==> src/rtl/pmod_pixel_streamer_if.sv <==
// Pixel-in / PMOD-out signal bundle for the pixel streamer.
// slave  : the streamer's view (consumes pixels and ack, drives the PMOD bus)
// master : the environment's view (camera side and external receiver)
interface pmod_pixel_streamer_if;
  logic [18:0] pix_addr_i;
  logic [3:0]  pix_data_i;
  logic        pix_wr_i;
  logic [7:0]  pmod_data_o;
  logic        pmod_sof_o;
  logic        pmod_stb_o;
  logic        pmod_ack_i;

  modport slave (
    input  pix_addr_i, pix_data_i, pix_wr_i, pmod_ack_i,
    output pmod_data_o, pmod_sof_o, pmod_stb_o
  );

  modport master (
    output pix_addr_i, pix_data_i, pix_wr_i, pmod_ack_i,
    input  pmod_data_o, pmod_sof_o, pmod_stb_o
  );
endinterface

==> src/rtl/pmod_pixel_streamer.sv <==
// Packs 4-bit pixel pairs into bytes, buffers them in a small FIFO and
// ships them over an 8-bit PMOD bus with a 4-phase strobe/ack handshake.
// FIFO entry = {sof, byte}; byte = {odd pixel, even pixel}.
module pmod_pixel_streamer #(
  parameter int FIFO_DEPTH_G  = 16,
  parameter int SETUP_HOLD_G  = 4,
  parameter int ACK_TIMEOUT_G = 1_000_000
) (
  input  logic                              clk_i,
  input  logic                              rst_i,
  pmod_pixel_streamer_if.slave              bus,
  output logic                              overflow_o,
  output logic                              timeout_o,
  output logic [$clog2(FIFO_DEPTH_G):0]     fifo_level_o
);

  localparam int AW = $clog2(FIFO_DEPTH_G);
  localparam int LW = AW + 1;
  localparam int CW = $clog2(ACK_TIMEOUT_G + SETUP_HOLD_G + 1);

  typedef enum logic [1:0] {IDLE, SETUP, STB, RELEASE} state_t;

  // ack synchroniser
  logic ack_meta_q, ack_s_q;

  // packer state
  logic [3:0] held_q;
  logic       pend_q;
  logic       sofp_q;

  // FIFO state
  logic [8:0]    mem_q [FIFO_DEPTH_G];
  logic [AW-1:0] wr_ptr_q, rd_ptr_q;
  logic [LW-1:0] level_q, level_d;

  // output FSM state
  state_t        state_q;
  logic [CW-1:0] cnt_q;
  logic [7:0]    data_q;
  logic          sof_q;
  logic          stb_q;

  logic overflow_q, timeout_q;

  logic wr_even, push, full, empty, pop, push_ok, drop, tmo_hit;
  logic [8:0] push_word;

  // Datapath decode: a pair completes on an odd write with a nibble held.
  // When full, a same-edge pop frees the slot, so the push still lands.
  always_comb begin
    wr_even   = bus.pix_wr_i & ~bus.pix_addr_i[0];
    push      = bus.pix_wr_i &  bus.pix_addr_i[0] & pend_q;
    full      = (level_q == LW'(FIFO_DEPTH_G));
    empty     = (level_q == '0);
    pop       = (state_q == IDLE) & ~empty;
    push_ok   = push & (~full | pop);
    drop      = push & ~push_ok;
    push_word = {sofp_q, bus.pix_data_i, held_q};
    // An ack seen in STB wins over a timeout on the same cycle.
    tmo_hit   = ((state_q == STB && !ack_s_q) || (state_q == RELEASE && ack_s_q))
                && (cnt_q == CW'(ACK_TIMEOUT_G - 1));
    level_d   = level_q;
    case ({push_ok, pop})
      2'b10:   level_d = level_q + LW'(1);
      2'b01:   level_d = level_q - LW'(1);
      default: level_d = level_q;
    endcase
  end

  // Two-flop synchroniser for the asynchronous receiver ack
  always_ff @(posedge clk_i or posedge rst_i) begin
    if (rst_i) begin
      ack_meta_q <= 1'b0;
      ack_s_q    <= 1'b0;
    end else begin
      ack_meta_q <= bus.pmod_ack_i;
      ack_s_q    <= ack_meta_q;
    end
  end

  // Packer: hold even nibble, pair it with the next odd one; track frame start
  always_ff @(posedge clk_i or posedge rst_i) begin
    if (rst_i) begin
      held_q <= '0;
      pend_q <= 1'b0;
      sofp_q <= 1'b0;
    end else if (wr_even) begin
      held_q <= bus.pix_data_i;
      pend_q <= 1'b1;
      if (bus.pix_addr_i == '0) sofp_q <= 1'b1;
    end else if (push) begin
      pend_q <= 1'b0;
      // a dropped frame-start byte leaves the flag for the next byte
      if (push_ok) sofp_q <= 1'b0;
    end
  end

  // FIFO storage, no reset needed: occupancy is tracked by the pointers
  always_ff @(posedge clk_i) begin
    if (push_ok) mem_q[wr_ptr_q] <= push_word;
  end

  // FIFO pointers and occupancy
  always_ff @(posedge clk_i or posedge rst_i) begin
    if (rst_i) begin
      wr_ptr_q <= '0;
      rd_ptr_q <= '0;
      level_q  <= '0;
    end else begin
      if (push_ok) wr_ptr_q <= wr_ptr_q + AW'(1);
      if (pop)     rd_ptr_q <= rd_ptr_q + AW'(1);
      level_q <= level_d;
    end
  end

  // Sticky error flags; a pushed frame-start byte clears them
  always_ff @(posedge clk_i or posedge rst_i) begin
    if (rst_i) begin
      overflow_q <= 1'b0;
      timeout_q  <= 1'b0;
    end else begin
      if (push_ok && sofp_q) begin
        overflow_q <= 1'b0;
        timeout_q  <= 1'b0;
      end
      if (drop)    overflow_q <= 1'b1;
      if (tmo_hit) timeout_q  <= 1'b1;
    end
  end

  // Output handshake FSM; data/sof only change when a byte is popped
  always_ff @(posedge clk_i or posedge rst_i) begin
    if (rst_i) begin
      state_q <= IDLE;
      cnt_q   <= '0;
      data_q  <= '0;
      sof_q   <= 1'b0;
      stb_q   <= 1'b0;
    end else begin
      case (state_q)
        IDLE: begin
          if (!empty) begin
            data_q  <= mem_q[rd_ptr_q][7:0];
            sof_q   <= mem_q[rd_ptr_q][8];
            cnt_q   <= '0;
            state_q <= SETUP;
          end
        end
        SETUP: begin
          if (cnt_q == CW'(SETUP_HOLD_G - 1)) begin
            cnt_q   <= '0;
            stb_q   <= 1'b1;
            state_q <= STB;
          end else begin
            cnt_q <= cnt_q + CW'(1);
          end
        end
        STB: begin
          if (ack_s_q) begin
            stb_q   <= 1'b0;
            cnt_q   <= cnt_q + CW'(1);
            state_q <= RELEASE;
          end else if (tmo_hit) begin
            stb_q   <= 1'b0;
            state_q <= IDLE;
          end else begin
            cnt_q <= cnt_q + CW'(1);
          end
        end
        RELEASE: begin
          if (!ack_s_q || tmo_hit) state_q <= IDLE;
          else                     cnt_q   <= cnt_q + CW'(1);
        end
        default: state_q <= IDLE;
      endcase
    end
  end

  assign bus.pmod_data_o = data_q;
  assign bus.pmod_sof_o  = sof_q;
  assign bus.pmod_stb_o  = stb_q;
  assign overflow_o      = overflow_q;
  assign timeout_o       = timeout_q;
  assign fifo_level_o    = level_q;

endmodule

==> src/flat_wrapper.sv <==
// flat-port wrapper written by rule: the top's interface ports become plain ports
module pmod_pixel_streamer_flat 
#(
  parameter int FIFO_DEPTH_G  = 16,
  parameter int SETUP_HOLD_G  = 4,
  parameter int ACK_TIMEOUT_G = 1_000_000
)
  (clk_i, rst_i, overflow_o, timeout_o, fifo_level_o, bus_pix_addr_i, bus_pix_data_i, bus_pix_wr_i, bus_pmod_ack_i, bus_pmod_data_o, bus_pmod_sof_o, bus_pmod_stb_o);
  pmod_pixel_streamer_if bus_i ();
  input  logic clk_i;
  input  logic rst_i;
  output logic overflow_o;
  output logic timeout_o;
  output logic [$clog2(FIFO_DEPTH_G):0] fifo_level_o;
  input wire logic [$bits(bus_i.pix_addr_i)-1:0] bus_pix_addr_i;
  input wire logic [$bits(bus_i.pix_data_i)-1:0] bus_pix_data_i;
  input wire logic [$bits(bus_i.pix_wr_i)-1:0] bus_pix_wr_i;
  input wire logic [$bits(bus_i.pmod_ack_i)-1:0] bus_pmod_ack_i;
  output wire logic [$bits(bus_i.pmod_data_o)-1:0] bus_pmod_data_o;
  output wire logic [$bits(bus_i.pmod_sof_o)-1:0] bus_pmod_sof_o;
  output wire logic [$bits(bus_i.pmod_stb_o)-1:0] bus_pmod_stb_o;
  assign bus_i.pix_addr_i = bus_pix_addr_i;
  assign bus_i.pix_data_i = bus_pix_data_i;
  assign bus_i.pix_wr_i = bus_pix_wr_i;
  assign bus_i.pmod_ack_i = bus_pmod_ack_i;
  assign bus_pmod_data_o = bus_i.pmod_data_o;
  assign bus_pmod_sof_o = bus_i.pmod_sof_o;
  assign bus_pmod_stb_o = bus_i.pmod_stb_o;
  pmod_pixel_streamer #(.FIFO_DEPTH_G(FIFO_DEPTH_G), .SETUP_HOLD_G(SETUP_HOLD_G), .ACK_TIMEOUT_G(ACK_TIMEOUT_G)) u_core (.clk_i(clk_i), .rst_i(rst_i), .bus(bus_i), .overflow_o(overflow_o), .timeout_o(timeout_o), .fifo_level_o(fifo_level_o));
endmodule
==> config.mk <==
export PLATFORM = ihp-sg13g2
export DESIGN_NAME = pmod_pixel_streamer_flat
export DESIGN_NICKNAME = d
export VERILOG_FILES = /design/src/rtl/pmod_pixel_streamer_if.sv /design/src/rtl/pmod_pixel_streamer.sv /design/src/flat_wrapper.sv
export SDC_FILE = /design/constraint.sdc
export NUM_CORES = 1
export LEC_CHECK = 0
export BUFFER_PORTS_ARGS = -buffer_cell sg13g2_buf_4
export CAP_MARGIN = 20
export CORE_ASPECT_RATIO = 0.75
export CORE_UTILIZATION = 35
export DETAILED_ROUTE_END_ITERATION = 10
export SYNTH_ARGS = -nofsm -noshare
export SYNTH_HDL_FRONTEND = slang
export SYNTH_SLANG_ARGS = --single-unit
==> constraint.sdc <==
create_clock -name clk_i -period 1.5 [get_ports clk_i]
set_clock_uncertainty 0.15 [all_clocks]
set_input_delay 0.075 -clock clk_i [delete_from_list [all_inputs] [get_ports clk_i]]
set_output_delay 0.075 -clock clk_i [all_outputs]
set_load 0.02 [all_outputs]
---- Word level (Yosys, flattened, before mapping) ----
Memories as Yosys holds them, arrays and structs flattened. A register that Yosys moved wholly into a read port is not among the register bits.
Index checks and enable logic that the tools add are counted.
operators by class
  bitwise logic cells ..................... 11
  $mul .................................... 0
  add/sub/neg operators ................... 5
  muxes and demuxes ....................... 28
  eq/ne operators ......................... 15
  magnitude comparators ................... 0
  shift operators ......................... 0
  reduce and logical (&&, ||, !) cells .... 21
  divide/modulo/power cells ............... 0
operator list
  kind                                                                    number
  20-bit two-way mux                                                      5
  20-bit case mux with 4 select lines                                     1
  20-bit by 1-bit adder with 20-bit output, second input constant         1
  20-bit by 2-bit equality test with 1-bit output, second input constant  1
  20-bit equality test, second input constant                             1
  19-bit zero test                                                        1
  1-bit two-way mux                                                       14
  2-bit nonzero test                                                      6
  2-bit two-way mux                                                       5
  5-bit case mux with 2 select lines                                      1
  3-bit AND reduction                                                     3
  4-bit by 1-bit adder with 4-bit output, second input constant           2
  2-bit != test, second input constant                                    4
  2-bit case mux with 4 select lines                                      1
  1-bit AND                                                               6
  2-bit equality test, second input constant                              3
  5-bit by 1-bit adder with 5-bit output, second input constant           1
  5-bit equality test, second input constant                              1
  5-bit zero test                                                         1
  5-bit by 1-bit subtractor with 5-bit output, second input constant      1
  2-bit by 1-bit equality test with 1-bit output, second input constant   2
  1-bit logical AND                                                       4
  1-bit NOT                                                               4
  4-bit AND reduction                                                     1
  other kinds (9)                                                         10
word-level totals
  logic and storage cells ................. 94
  input port bits ......................... 27
  memories ................................ 1
  bits in registers ....................... 46
  RAM bits ................................ 144
  latch bits .............................. 0
  ROM bits ................................ 0
  output and inout port bits .............. 17
memory list
  name          depth  width  rd ports  clocked after memory_dff  write ports  line                       RTL
  u_core.mem_q  16     9      1         1                         1            pmod_pixel_streamer.sv:32  logic [8:0] mem_q [FIFO_DEPTH_G];

---- Logic depth before layout (Yosys ltp) ----
Gate-level depths: netlist of the first run.
  depth after elaboration ................. 8
  mapped depth ............................ 10
  depth with buffers taken out ............ 6

---- Worst setup path after synthesis of the first run ----
OpenSTA, ideal clock, no wires.
  path kind ............................... reg2reg
  start point ............................. register u_core.level_q[0] (netlist: u_core.fifo_level_o[0])
  end point ............................... memory u_core.mem_q[1][0]
  clock period less this slack ............ 1.576 ns
  data required time ...................... 1.228 ns
  arrival time ............................ 1.304 ns
  cell stages (with the launch flop) ...... 11
  path buffers ............................ 5
  slack ................................... -0.076 ns
  library setup time ...................... 0.122 ns
  path through ............................ dfrbpq_1 -> buf_2 -> or4_1 -> buf_2 -> o21ai_1 -> buf_2 -> or3_1 -> buf_1 -> nor3_1 -> buf_2 -> mux2_1
on the way
  word-level cells in the longest chain between the ends .. 7
  elaborated cells between the ends (all ways) .. 9
  classes of those cells .................. eq/ne (1); mux (2); bitwise (5); reduce/logical (1)
RTL lines
  what                                       line                        RTL
  start, declared                            pmod_pixel_streamer.sv:34   logic [LW-1:0] level_q, level_d;
  start signal, assigned                     pmod_pixel_streamer.sv:112  level_q <= level_d;
  5-bit zero test                            pmod_pixel_streamer.sv:54   empty = (level_q == '0);
  1-bit NOT (no line)                        -
  1-bit AND                                  pmod_pixel_streamer.sv:55   pop = (state_q == IDLE) & ~empty;
  1-bit bitwise OR *                         pmod_pixel_streamer.sv:56   push_ok = push & (~full | pop);
  1-bit AND *                                pmod_pixel_streamer.sv:56
  1-bit two-way mux *                        pmod_pixel_streamer.sv:100  if (push_ok) mem_q[wr_ptr_q] <= push_word;
  1-bit two-way mux (not written as such) *  pmod_pixel_streamer.sv:100
  end, declared                              pmod_pixel_streamer.sv:32
Mark *: on every way between the ends. The rest lies on a longest branch, timed or not.

---- Worst setup path after layout of the first run ----
  start point ............................. register u_core.state_q[0]
  end point ............................... memory u_core.mem_q[9][4]
on the way
  word-level cells in the longest chain between the ends .. 6
RTL lines
  what                                     line                        RTL
  start, declared                          pmod_pixel_streamer.sv:37   state_t state_q;
  start signal, assigned                   pmod_pixel_streamer.sv:134  state_q <= IDLE;
  start signal, assigned                   pmod_pixel_streamer.sv:146  state_q <= SETUP;
  start signal, assigned                   pmod_pixel_streamer.sv:153  state_q <= STB;
  2-bit zero test                          pmod_pixel_streamer.sv:55
  1-bit AND                                pmod_pixel_streamer.sv:55
  1-bit bitwise OR                         pmod_pixel_streamer.sv:56
  1-bit AND                                pmod_pixel_streamer.sv:56
  1-bit two-way mux                        pmod_pixel_streamer.sv:100
  1-bit two-way mux (not written as such)  pmod_pixel_streamer.sv:100
No other way between the ends.

==> results.txt, run 1 <==
vias per cell - 5.87
Diodes inserted - 0
Site Rows - 50
Core Region - 48200 um2
top routing layer in use - Metal4
commonest cells after routing, fill and taps aside - dfrbpq_1 (195), mux2_1 (158), tiehi (144)
Initial Utilization - 35.6%
CTS buffer count - 49
final cycle utilization of the critical path - 102%
Clock Latency Late Sink - 0.38 ns
mapped cell area - 17100 um2
Compound-Gate Fraction of Synth Area - 3.52%
max-slew violations - 0
Metal2 wire length - 15.2 mm
Power Total - 18.9 mW
crit path DAT - 1.62 ns
die height - 227 um
# IOs - 44
Util after Layout - 45.8%
Avg Inst Size Synth - 24.2 um2
#FFs+latches synth - 199
Final GP Congestion - 0.482
Iter 0 DRT Violations - 248
fmax - 656 MHz
Top FF cell, synth - dfrbpq_1
final-report hold violation count - 0
critical path class - flop to flop
initial antenna violation count - 0
WL/cell - 29.7 um
TAP cells - 0
Tmin final - 1.52 ns
DRC - 0
clock root buffer master - buf_8
Antenna Nets Post-Route - 0
Die Span X - 291 um
Via Count - 6215
area grow syn2layout - 28.8%
I/O Buffers - 43
maximum number of pins on one net before global-route repair - 17
post-synthesis mux area share - 26.7%
hold slack - 0.0333 ns
CTS max path bufs - 3
Pleak - 1800 nW
first-pass GRT wire length - 47.9 mm
largest family of logic cells by synthesized area - multiplexers
# H-tree levels - 5
Final Setup Violations - 15
fin nets - 1080
clock slew at reported path FFs - 0.03 ns
relative max-transition margin - 83.2%
Post-Place Setup Slack - -0.0762 ns
failing checks - max-fanout violations, negative setup slack
pins over their fanout limit - 1
crit start category - flop
CP required - 1.60 ns
number of global-route vias before repair - 6794
sequential cell area fraction in the yosys report - 56.9%
commonest non-fill, non-tap cell in the layout - dfrbpq_1
Die ar. - 65900 um2
simple-gate share of the synthesized area - 7.54%
setup ws final - -0.0239 ns
first-pass detailed-route iteration total - 4
maxcap violations - 0
Gate Count Post-Synth - 709
synth unique cells - 32
grt ovf - 0
Peak VDD IR - 6.61 mV
Hold WC Path Type - input port to flop
setup TNS - -0.170 ns
CTS tree - built
total track usage - 6.29%
Metal3 wire len - 16.0 mm
Worst-Margin Slew - 0.420 ns
post-DP HPWL - 22.6 mm
post-synthesis xor/xnor area fraction - 0.931%
worst-path maximum fanout - 6
Pwr Density - 856 nW/um2
routed wl Metal4 - 190 um
RSZ-0062 raised after global routing - yes
clock sinks - 199
fraction of layout cells with a size suffix above 1 - 18.6%
CP Capture Type - flop
outcome - complete, but fails checks
Syn. warnings - 1
final wirelength - 31.4 mm
## through the flow
stage	instance area (um2)	std cells
final	22100	1059
after global routing	22100	1059
after CTS	21500	1041
after detailed placement	19600	956
after global placement	19600	956
after floorplan	18300	852
## power by group
group	switching (mW)	total [mW]	internal (mW)
registers	0.490	9.40	8.91
clock network	1.66	4.85	3.19
logic	1.76	4.66	2.90
total	3.91	18.9	15.0
## layer usage
layer / global-route usage, % / vias to the layer above
Metal5: 0 / -
Metal4: 0 / 0
Metal3: 11.7 / 41
Metal2: 13.6 / 2856
Metal1: - / 3318
## state kept, by name (all words and copies together), names as in the netlist
signal                  cells
u_core.ack_meta_q           1
u_core.ack_s_q              1
u_core.bus.pmod_data_o      8
u_core.bus.pmod_sof_o       1
u_core.bus.pmod_stb_o       1
u_core.cnt_q               20
u_core.fifo_level_o         5
u_core.held_q               4
u_core.mem_q              144
u_core.overflow_o           1
u_core.pend_q               1
u_core.rd_ptr_q             4
u_core.sofp_q               1
u_core.state_q              2
u_core.timeout_o            1
u_core.wr_ptr_q             4
## synth_stat cells, types with 9 or more instances
cell | n | area share [%]
a21oi_1 | 16 | 0.85
and2_1 | 9 | 0.48
buf_1 | 46 | 1.9
buf_2 | 28 | 1.5
dfrbpq_1 | 199 | 57
inv_1 | 10 | 0.32
mux2_1 | 158 | 17
mux4_1 | 45 | 10
nand2_1 | 27 | 1.1
nand3_1 | 14 | 0.74
nand4_1 | 11 | 0.70
nor2_1 | 29 | 1.2
nor3_1 | 14 | 0.74
nor4_1 | 9 | 0.57
o21ai_1 | 41 | 2.2
xnor2_1 | 10 | 0.85
## logic make-up after synthesis
| kind of cell | after synthesis |
|---|---|
| compound gates | 64 |
| xor+xnor | 11 |
| buf+inv | 89 |
| flops | 199 |
| mux | 203 |
| other cells | 1 |
| simple gates | 142 |
## area by class of cell
cell class | instances | area (um2)
timing repair buffer | 229 | 2920
multi-input combinational | 420 | 6760
inverter | 10 | 56.2
clock buffer | 50 | 1510
tie | 144 | 1050
sequential | 199 | 9760
clock inverter | 7 | 38.1
fill | 2687 | 26100
## worst max-delay path: stages, from the launching register on
cell and delay, ns:
dfrbpq_1 0.18, o21ai_1 0.10, buf_2 0.10, o21ai_1 0.11
or3_2 0.24, buf_1 0.10, nor2_2 0.11, buf_8 0.13
mux2_1 0.16
## timing repair
action / CTS / global route
hold endpoints to repair: 70 / 12
gates resized for setup: 14 / 71
pin swaps: 4 / 30
setup buffers: 12 / 17
hold buffers: 16 / 2
setup endpoints to repair: 70 / 169
## path summary, 6_finish.rpt
path                                               start                              to  slack (ns)  depth (start not counted)
setup reg to reg           u_core.state_q[0]$_DFFE_PP0P_    u_core.mem_q[9][4]$_DFFE_PP_       -0.02                          8
min in group asynchronous                          rst_i        u_core.ack_s_q$_DFF_PP0_        0.08                          3
max in group asynchronous                          rst_i  u_core.rd_ptr_q[3]$_DFFE_PP0P_        0.78                          4
setup / recovery           u_core.state_q[0]$_DFFE_PP0P_    u_core.mem_q[9][4]$_DFFE_PP_       -0.02                          8
hold reg to reg            u_core.overflow_o$_DFFE_PP0P_   u_core.overflow_o$_DFFE_PP0P_        0.15                          2
hold / removal                            bus_pmod_ack_i     u_core.ack_meta_q$_DFF_PP0_        0.03                          2
(Power assumes the default switching activity.)
==> inputs of run 2 (changes only) <==
==> constraint.sdc (replaced) <==
create_clock -name clk_i -period 1.5 [get_ports clk_i]
set_clock_uncertainty 0.15 [all_clocks]
set_input_delay 0.45 -clock clk_i [delete_from_list [all_inputs] [get_ports clk_i]]
set_output_delay 0.45 -clock clk_i [all_outputs]
set_load 0.02 [all_outputs]
==> run 2 against run 1 <==
The run still ends with max-fanout violations, negative setup slack unresolved; hold slack better by 0.0080 ns; critical path depth unchanged; first-iteration DRC count is 6.9% higher; cell area is essentially flat; critical path type unchanged; combinational power decreased by 0.9%; register-to-register slack worse by 0.03 ns; sequential cell count unchanged; clock power shrank 1%; sequential share of layout area barely moved; global-route usage decreased by 0.18 points; non-clock buffer count decreased by 15.
==> results.txt, run 2 (synthesis results as in run 1) <==
CTS buffer count - 49 (unchanged)
Pleak - 1800 nW (+0.13%)
Initial Utilization - 35.6% (unchanged)
Final GP Congestion - 0.452 (-6.2%)
CTS tree - built
clock root buffer master - buf_8
CP Capture Type - flop
setup ws final - -0.0557 ns (-0.0319 ns)
area grow syn2layout - 28.8% (about the same)
DRC - 0 (unchanged)
worst-path maximum fanout - 5 (-1)
initial antenna violation count - 0 (unchanged)
routed wl Metal4 - 198 um (+4.2%)
top cell family by delay on the critical path - simple AND/OR/NAND/NOR gates
max-slew violations - 0 (unchanged)
post-DP HPWL - 22.6 mm (-0.23%)
fraction of layout cells with a size suffix above 1 - 22.4% (+3.8 points)
most frequent CP cell - o21ai_1
final wirelength - 30.2 mm (-3.8%)
WHS Path Cells - 0 (-2)
Pwr Density - 854 nW/um2 (-0.27%)
clock slew at reported path FFs - 0.03 ns (about the same)
grt ovf - 0 (unchanged)
Via Count - 6037 (-2.9%)
CTS max path bufs - 3 (unchanged)
Die Span X - 291 um (unchanged)
final cycle utilization of the critical path - 104% (+2.1 points)
Post-Place Setup Slack - -0.317 ns (-0.241 ns)
Metal2 wire length - 15.1 mm (-0.87%)
placed cell area - 19600 um2 (+0.39%)
CP max stage delay - 0.24 ns (about the same)
crit path DAT - 1.66 ns (+0.04 ns)
Worst Path Buf+Inv - 3 (unchanged)
Clock Latency Late Sink - 0.38 ns (about the same)
I/O Buffers - 43 (unchanged)
maxcap violations - 0 (unchanged)
commonest cells after routing, fill and taps aside - dfrbpq_1 (193), mux2_1 (158), tiehi (144)
number of flip-flops in the largest register - 144 (unchanged)
critical path depth - 8 (unchanged)
TAP cells - 0 (unchanged)
# fillers - 2671 (-0.60%)
outcome - complete, but fails checks
fmax - 643 MHz (-2.0%)
fin nets - 1065 (-1.4%)
failing checks - max-fanout violations, negative setup slack
Tmin final - 1.56 ns (+0.0319 ns)
relative max-transition margin - 88.1% (+4.9 points)
WL/cell - 29.0 um (-2.4%)
cells on worst reg2reg path - 8 (unchanged)
RR Endpoint - u_core.mem_q[13][7]$_DFFE_PP_
Worst-Margin Slew - 0.298 ns (-0.122 ns)
number of global-route vias before repair - 6635 (-2.3%)
Site Rows - 50 (unchanged)
Core Region - 48200 um2 (unchanged)
critical path class - flop to flop
Die ar. - 65900 um2 (unchanged)
beginning of the worst hold path - u_core.ack_meta_q$_DFF_PP0_
# H-tree levels - 5 (unchanged)
WHS Endpoint - u_core.ack_s_q$_DFF_PP0_
pins over their fanout limit - 1 (unchanged)
post-route cell area - 22100 um2 (about the same)
Hold WC Path Type - flop to flop
Finished Layout Cells - 1043 (-1.5%)
die height - 227 um (unchanged)
Metal3 wire len - 14.9 mm (-6.7%)
Diodes inserted - 0 (unchanged)
CP max stage cell - or3_2
commonest non-fill, non-tap cell in the layout - dfrbpq_1
Final Setup Violations - 79 (+64)
Top reg by flops - u_core.mem_q
# IOs - 44 (unchanged)
CP required - 1.60 ns (about the same)
CP Cell Sequence - o21ai_1 > buf_2 > o21ai_1 > or3_2 > buf_1 > nor2_2 > buf_8 > mux2_1
Peak VDD IR - 26.3 mV (+300%)
final-report hold violation count - 0 (unchanged)
total track usage - 6.11% (-0.18 points)
vias per cell - 5.79 (-1.4%)
Antenna Nets Post-Route - 0 (unchanged)
Iter 0 DRT Violations - 265 (+6.9%)
RSZ-0062 raised after global routing - yes
maximum number of pins on one net before global-route repair - 17 (unchanged)
RR Startpoint - u_core.state_q[0]$_DFFE_PP0P_
Inst Count DP - 964 (+0.84%)
first-pass detailed-route iteration total - 4 (unchanged)
crit start category - flop
clock sinks - 199 (unchanged)
Util after Layout - 45.8% (about the same)
setup TNS - -2.19 ns (-2.02 ns)
reg-to-reg slack, setup - -0.06 ns (-0.03 ns)
first-pass GRT wire length - 46.4 mm (-3.0%)
run 2: worst max-delay path by stage:
| stage | start | end | slack, ns |
|---|---|---|---|
| 2_1_floorplan | bus_pix_wr_i | u_core.mem_q[1][0]$_DFFE_PP_ | -0.12 |
| 3_3_place_gp | bus_pix_wr_i | u_core.mem_q[3][3]$_DFFE_PP_ | -0.33 |
| 3_5_place_dp | bus_pix_wr_i | u_core.mem_q[3][7]$_DFFE_PP_ | -0.32 |
| 4_1_cts | u_core.state_q[0]$_DFFE_PP0P_ | u_core.mem_q[2][2]$_DFFE_PP_ | -0.008 |
| 5_1_grt | u_core.fifo_level_o[3]$_DFFE_PP0P_ | u_core.mem_q[13][6]$_DFFE_PP_ | -0.12 |
| 6_report | u_core.state_q[0]$_DFFE_PP0P_ | u_core.mem_q[13][7]$_DFFE_PP_ | -0.06 |
run 2: repair_timing:
item                       4_1_cts  5_1_grt
setup endpoints to repair       85      173
hold endpoints to repair         1        0
setup buffers                    3       22
pin swaps                        6       31
hold buffers                     1        0
gates resized for setup         20       97
run 2: power breakdown:
part / switching [mW] / internal (mW)
clock: 1.62 / 3.18
combinational: 1.79 / 2.83
sequential: 0.510 / 8.91
total: 3.93 / 14.9
run 2: stage by stage:
step                total power, mW  hold WS (ns)
finish                         18.9        0.0413
detailed placement             13.8        0.0342
global placement               13.8        0.0344
CTS                            18.7        0.0412
global route                   19.5        0.0443
floorplan                      12.5        0.0336
run 2: final cells by class:
cell class	instances	area (um2)	share of cell area, %
clock buffer	49	1500	6.81
clock inverter	7	38.1	0.173
inverter	10	58.1	0.263
multi-input combinational	420	6850	31.0
sequential	199	9760	44.2
tie	144	1050	4.73
timing repair buffer	214	2830	12.8
run 2: layer usage:
layer	vias up	track usage, %	part of all wire (%)
Metal1	3285	-	-
Metal2	2703	13.2	50
Metal3	49	11.4	49
Metal4	0	0	0.65
Metal5	-	0	0
==> inputs of run 3 (changes only) <==
--- a/config.mk
+++ b/config.mk
@@ -5,11 +5,11 @@
 export SDC_FILE = /design/constraint.sdc
 export NUM_CORES = 1
 export LEC_CHECK = 0
-export BUFFER_PORTS_ARGS = -buffer_cell sg13g2_buf_4
 export CAP_MARGIN = 20
 export CORE_ASPECT_RATIO = 0.75
 export CORE_UTILIZATION = 35
 export DETAILED_ROUTE_END_ITERATION = 10
+export DONT_BUFFER_PORTS = 1
 export SYNTH_ARGS = -nofsm -noshare
 export SYNTH_HDL_FRONTEND = slang
 export SYNTH_SLANG_ARGS = --single-unit
==> constraint.sdc (replaced) <==
create_clock -name clk_i -period 1.9 [get_ports clk_i]
set_clock_uncertainty 0.15 [all_clocks]
set_input_delay 0.57 -clock clk_i [delete_from_list [all_inputs] [get_ports clk_i]]
set_output_delay 0.57 -clock clk_i [all_outputs]
set_load 0.02 [all_outputs]
==> run 3 against run 2 <==
Power decreased by 24%; clock-buffer cell count unchanged; sequential share of layout area increased by 4.8 points; clock power decreased by 21%; register-to-register slack improved by 0.24 ns; combinational power decreased by 37%; maximum frequency decreased by 9.4%; cell count decreased by 12%; the flow finishes with violations (max-fanout violations); hold slack improved by 0.0018 ns; utilization decreased by 4.5 points; worst setup slack improved by 0.24 ns; global-route usage decreased by 0.23 points.
==> results.txt, run 3 (synthesis results as in run 1) <==
first-pass detailed-route iteration total - 4 (unchanged)
relative max-transition margin - 84.1% (-4.0 points)
CP Cell Sequence - o21ai_1 > or2_1 > and2_1 > nand3_1 > nor3_1 > buf_1 > mux2_1
Worst-Margin Slew - 0.398 ns (+0.100 ns)
footprint of the multi-input gates - 6640 um2 (-3.1%)
RSZ-0062 raised after global routing - no
fmax - 583 MHz (-9.4%)
worst-path maximum fanout - 8 (+3)
fin nets - 942 (-12%)
WL/cell - 31.0 um (+7.1%)
# H-tree levels - 5 (unchanged)
die height - 227 um (unchanged)
commonest cells after routing, fill and taps aside - dfrbpq_1 (199), mux2_1 (158), tiehi (144)
initial antenna violation count - 0 (unchanged)
CP max stage cell - dfrbpq_1
Hold WC Path Type - flop to flop
DRC - 0 (unchanged)
crit start category - flop
final wirelength - 28.6 mm (-5.5%)
fraction of layout cells with a size suffix above 1 - 9.13% (-13 points)
routed wl Metal4 - 168 um (-15%)
top routing layer in use - Metal4
clock root buffer master - buf_8
commonest non-fill, non-tap cell in the layout - dfrbpq_1
Diodes inserted - 0 (unchanged)
Die ar. - 65900 um2 (unchanged)
Metal3 wire len - 14.7 mm (-1.8%)
Iter 0 DRT Violations - 187 (-29%)
number of flip-flops in the largest register - 144 (unchanged)
clock sinks - 199 (unchanged)
Tmin final - 1.72 ns (+0.161 ns)
Core Region - 48200 um2 (unchanged)
Clock Latency Late Sink - 0.38 ns (about the same)
pins over their fanout limit - 1 (unchanged)
grt ovf - 0 (unchanged)
Peak VDD IR - 9.59 mV (-64%)
sequential cell area - 9750 um2 (-0.11%)
Initial Utilization - 35.6% (unchanged)
final-report hold violation count - 0 (unchanged)
vias per cell - 6.08 (+5.1%)
total track usage - 5.89% (-0.23 points)
CP Capture Type - flop
final cycle utilization of the critical path - 90.3% (-13 points)
number of global-route vias before repair - 6343 (-4.4%)
Final GP Congestion - 0.444 (-1.7%)
maximum number of pins on one net before global-route repair - 18 (+1)
CTS tree - built
CTS buffer count - 49 (unchanged)
# fillers - 2796 (+4.7%)
# IOs - 44 (unchanged)
Metal2 wire length - 13.7 mm (-9.1%)
CP max stage delay - 0.24 ns (about the same)
area grow syn2layout - 16.1%
outcome - complete, but fails checks
CTS max path bufs - 3 (unchanged)
TAP cells - 0 (unchanged)
Site Rows - 50 (unchanged)
Via Count - 5598 (-7.3%)
failing checks - max-fanout violations
Pleak - 1890 nW (+5.0%)
Finished Layout Cells - 920 (-12%)
Inst Count DP - 863 (-10%)
crit path DAT - 1.82 ns (+0.16 ns)
Top reg by flops - u_core.mem_q
Pwr Density - 715 nW/um2 (-16%)
Power Total - 14.2 mW (-24%)
CP required - 2.00 ns (+0.40 ns)
max-slew violations - 0 (unchanged)
Util after Layout - 41.3% (-4.5 points)
clock slew at reported path FFs - 0.03 ns (about the same)
# hold bufs at CTS - 0 (-1)
I/O Buffers - 0 (-100%)
critical path class - flop to flop
maxcap violations - 0 (unchanged)
post-DP HPWL - 21.4 mm (-5.0%)
Final Setup Violations - 0 (-100%)
first-pass GRT wire length - 44.4 mm (-4.3%)
Die Span X - 291 um (unchanged)
setup TNS - 0 ns (+2.19 ns)
Antenna Nets Post-Route - 0 (unchanged)
## run 3: cell type report
| type | instances | share of cell area, % |
|---|---|---|
| clock inverters | 7 | 0.191 |
| repair buffers | 91 | 4.42 |
| clock buffers | 49 | 7.56 |
| multi-input cells | 420 | 33.3 |
| tie cells | 144 | 5.25 |
| inverters | 10 | 0.273 |
| flip-flops and latches | 199 | 49.0 |
## run 3: routing by layer
metal   vias to the layer above  track usage [%]
Metal1                     3033                -
Metal2                     2529             12.6
Metal3                       36             11.0
Metal4                        0           0.0197
Metal5                        -                0
## run 3: timing repair
item / 4_1_cts / 5_1_grt
setup buffers: 0 / 1
resized for setup: 0 / 1
endpoints found under the setup margin: 0 / 17
## run 3: path summary, 6_finish.rpt
path / slack [ns] / startpoint / cells past startpoint / endpoint
worst max-delay path: 0.18 / u_core.state_q[1]$_DFFE_PP0P_ / 7 / u_core.mem_q[2][4]$_DFFE_PP_
worst max register to register: 0.18 / u_core.state_q[1]$_DFFE_PP0P_ / 7 / u_core.mem_q[2][4]$_DFFE_PP_
max in group asynchronous: 0.85 / rst_i / 3 / u_core.ack_s_q$_DFF_PP0_
worst min register to register: 0.04 / u_core.ack_meta_q$_DFF_PP0_ / 0 / u_core.ack_s_q$_DFF_PP0_
min in group asynchronous: 0.39 / rst_i / 1 / u_core.wr_ptr_q[2]$_DFFE_PP0P_
worst min-delay path: 0.04 / u_core.ack_meta_q$_DFF_PP0_ / 0 / u_core.ack_s_q$_DFF_PP0_
## run 3: worst max-delay path, delay by kind of cell, from the launching register on
family	cells	cell delay [ns]
AO/OA/AOI/OAI	1	0.17
buffers and inverters	1	0.20
flip-flops	1	0.24
multiplexers	1	0.20
AND/OR/NAND/NOR	4	0.64
## run 3: report_power, final
part / total [mW] / switching (mW) / internal, mW
Combinational: 2.90 / 1.11 / 1.79
Clock: 3.79 / 1.28 / 2.51
Sequential: 7.55 / 0.514 / 7.03
Total: 14.2 / 2.90 / 11.3
## run 3: stage by stage
step | hold WS [ns] | cell area (um2) | worst slack [ns]
2_1_floorplan | 0.0336 | 18200 | 0.00855
3_3_place_gp | 0.0336 | 18400 | -0.0612
3_5_place_dp | 0.0356 | 18400 | -0.0765
4_1_cts | 0.0436 | 19900 | 0.134
5_1_grt | 0.0466 | 19900 | 0.00146
6_report | 0.0431 | 19900 | 0.184
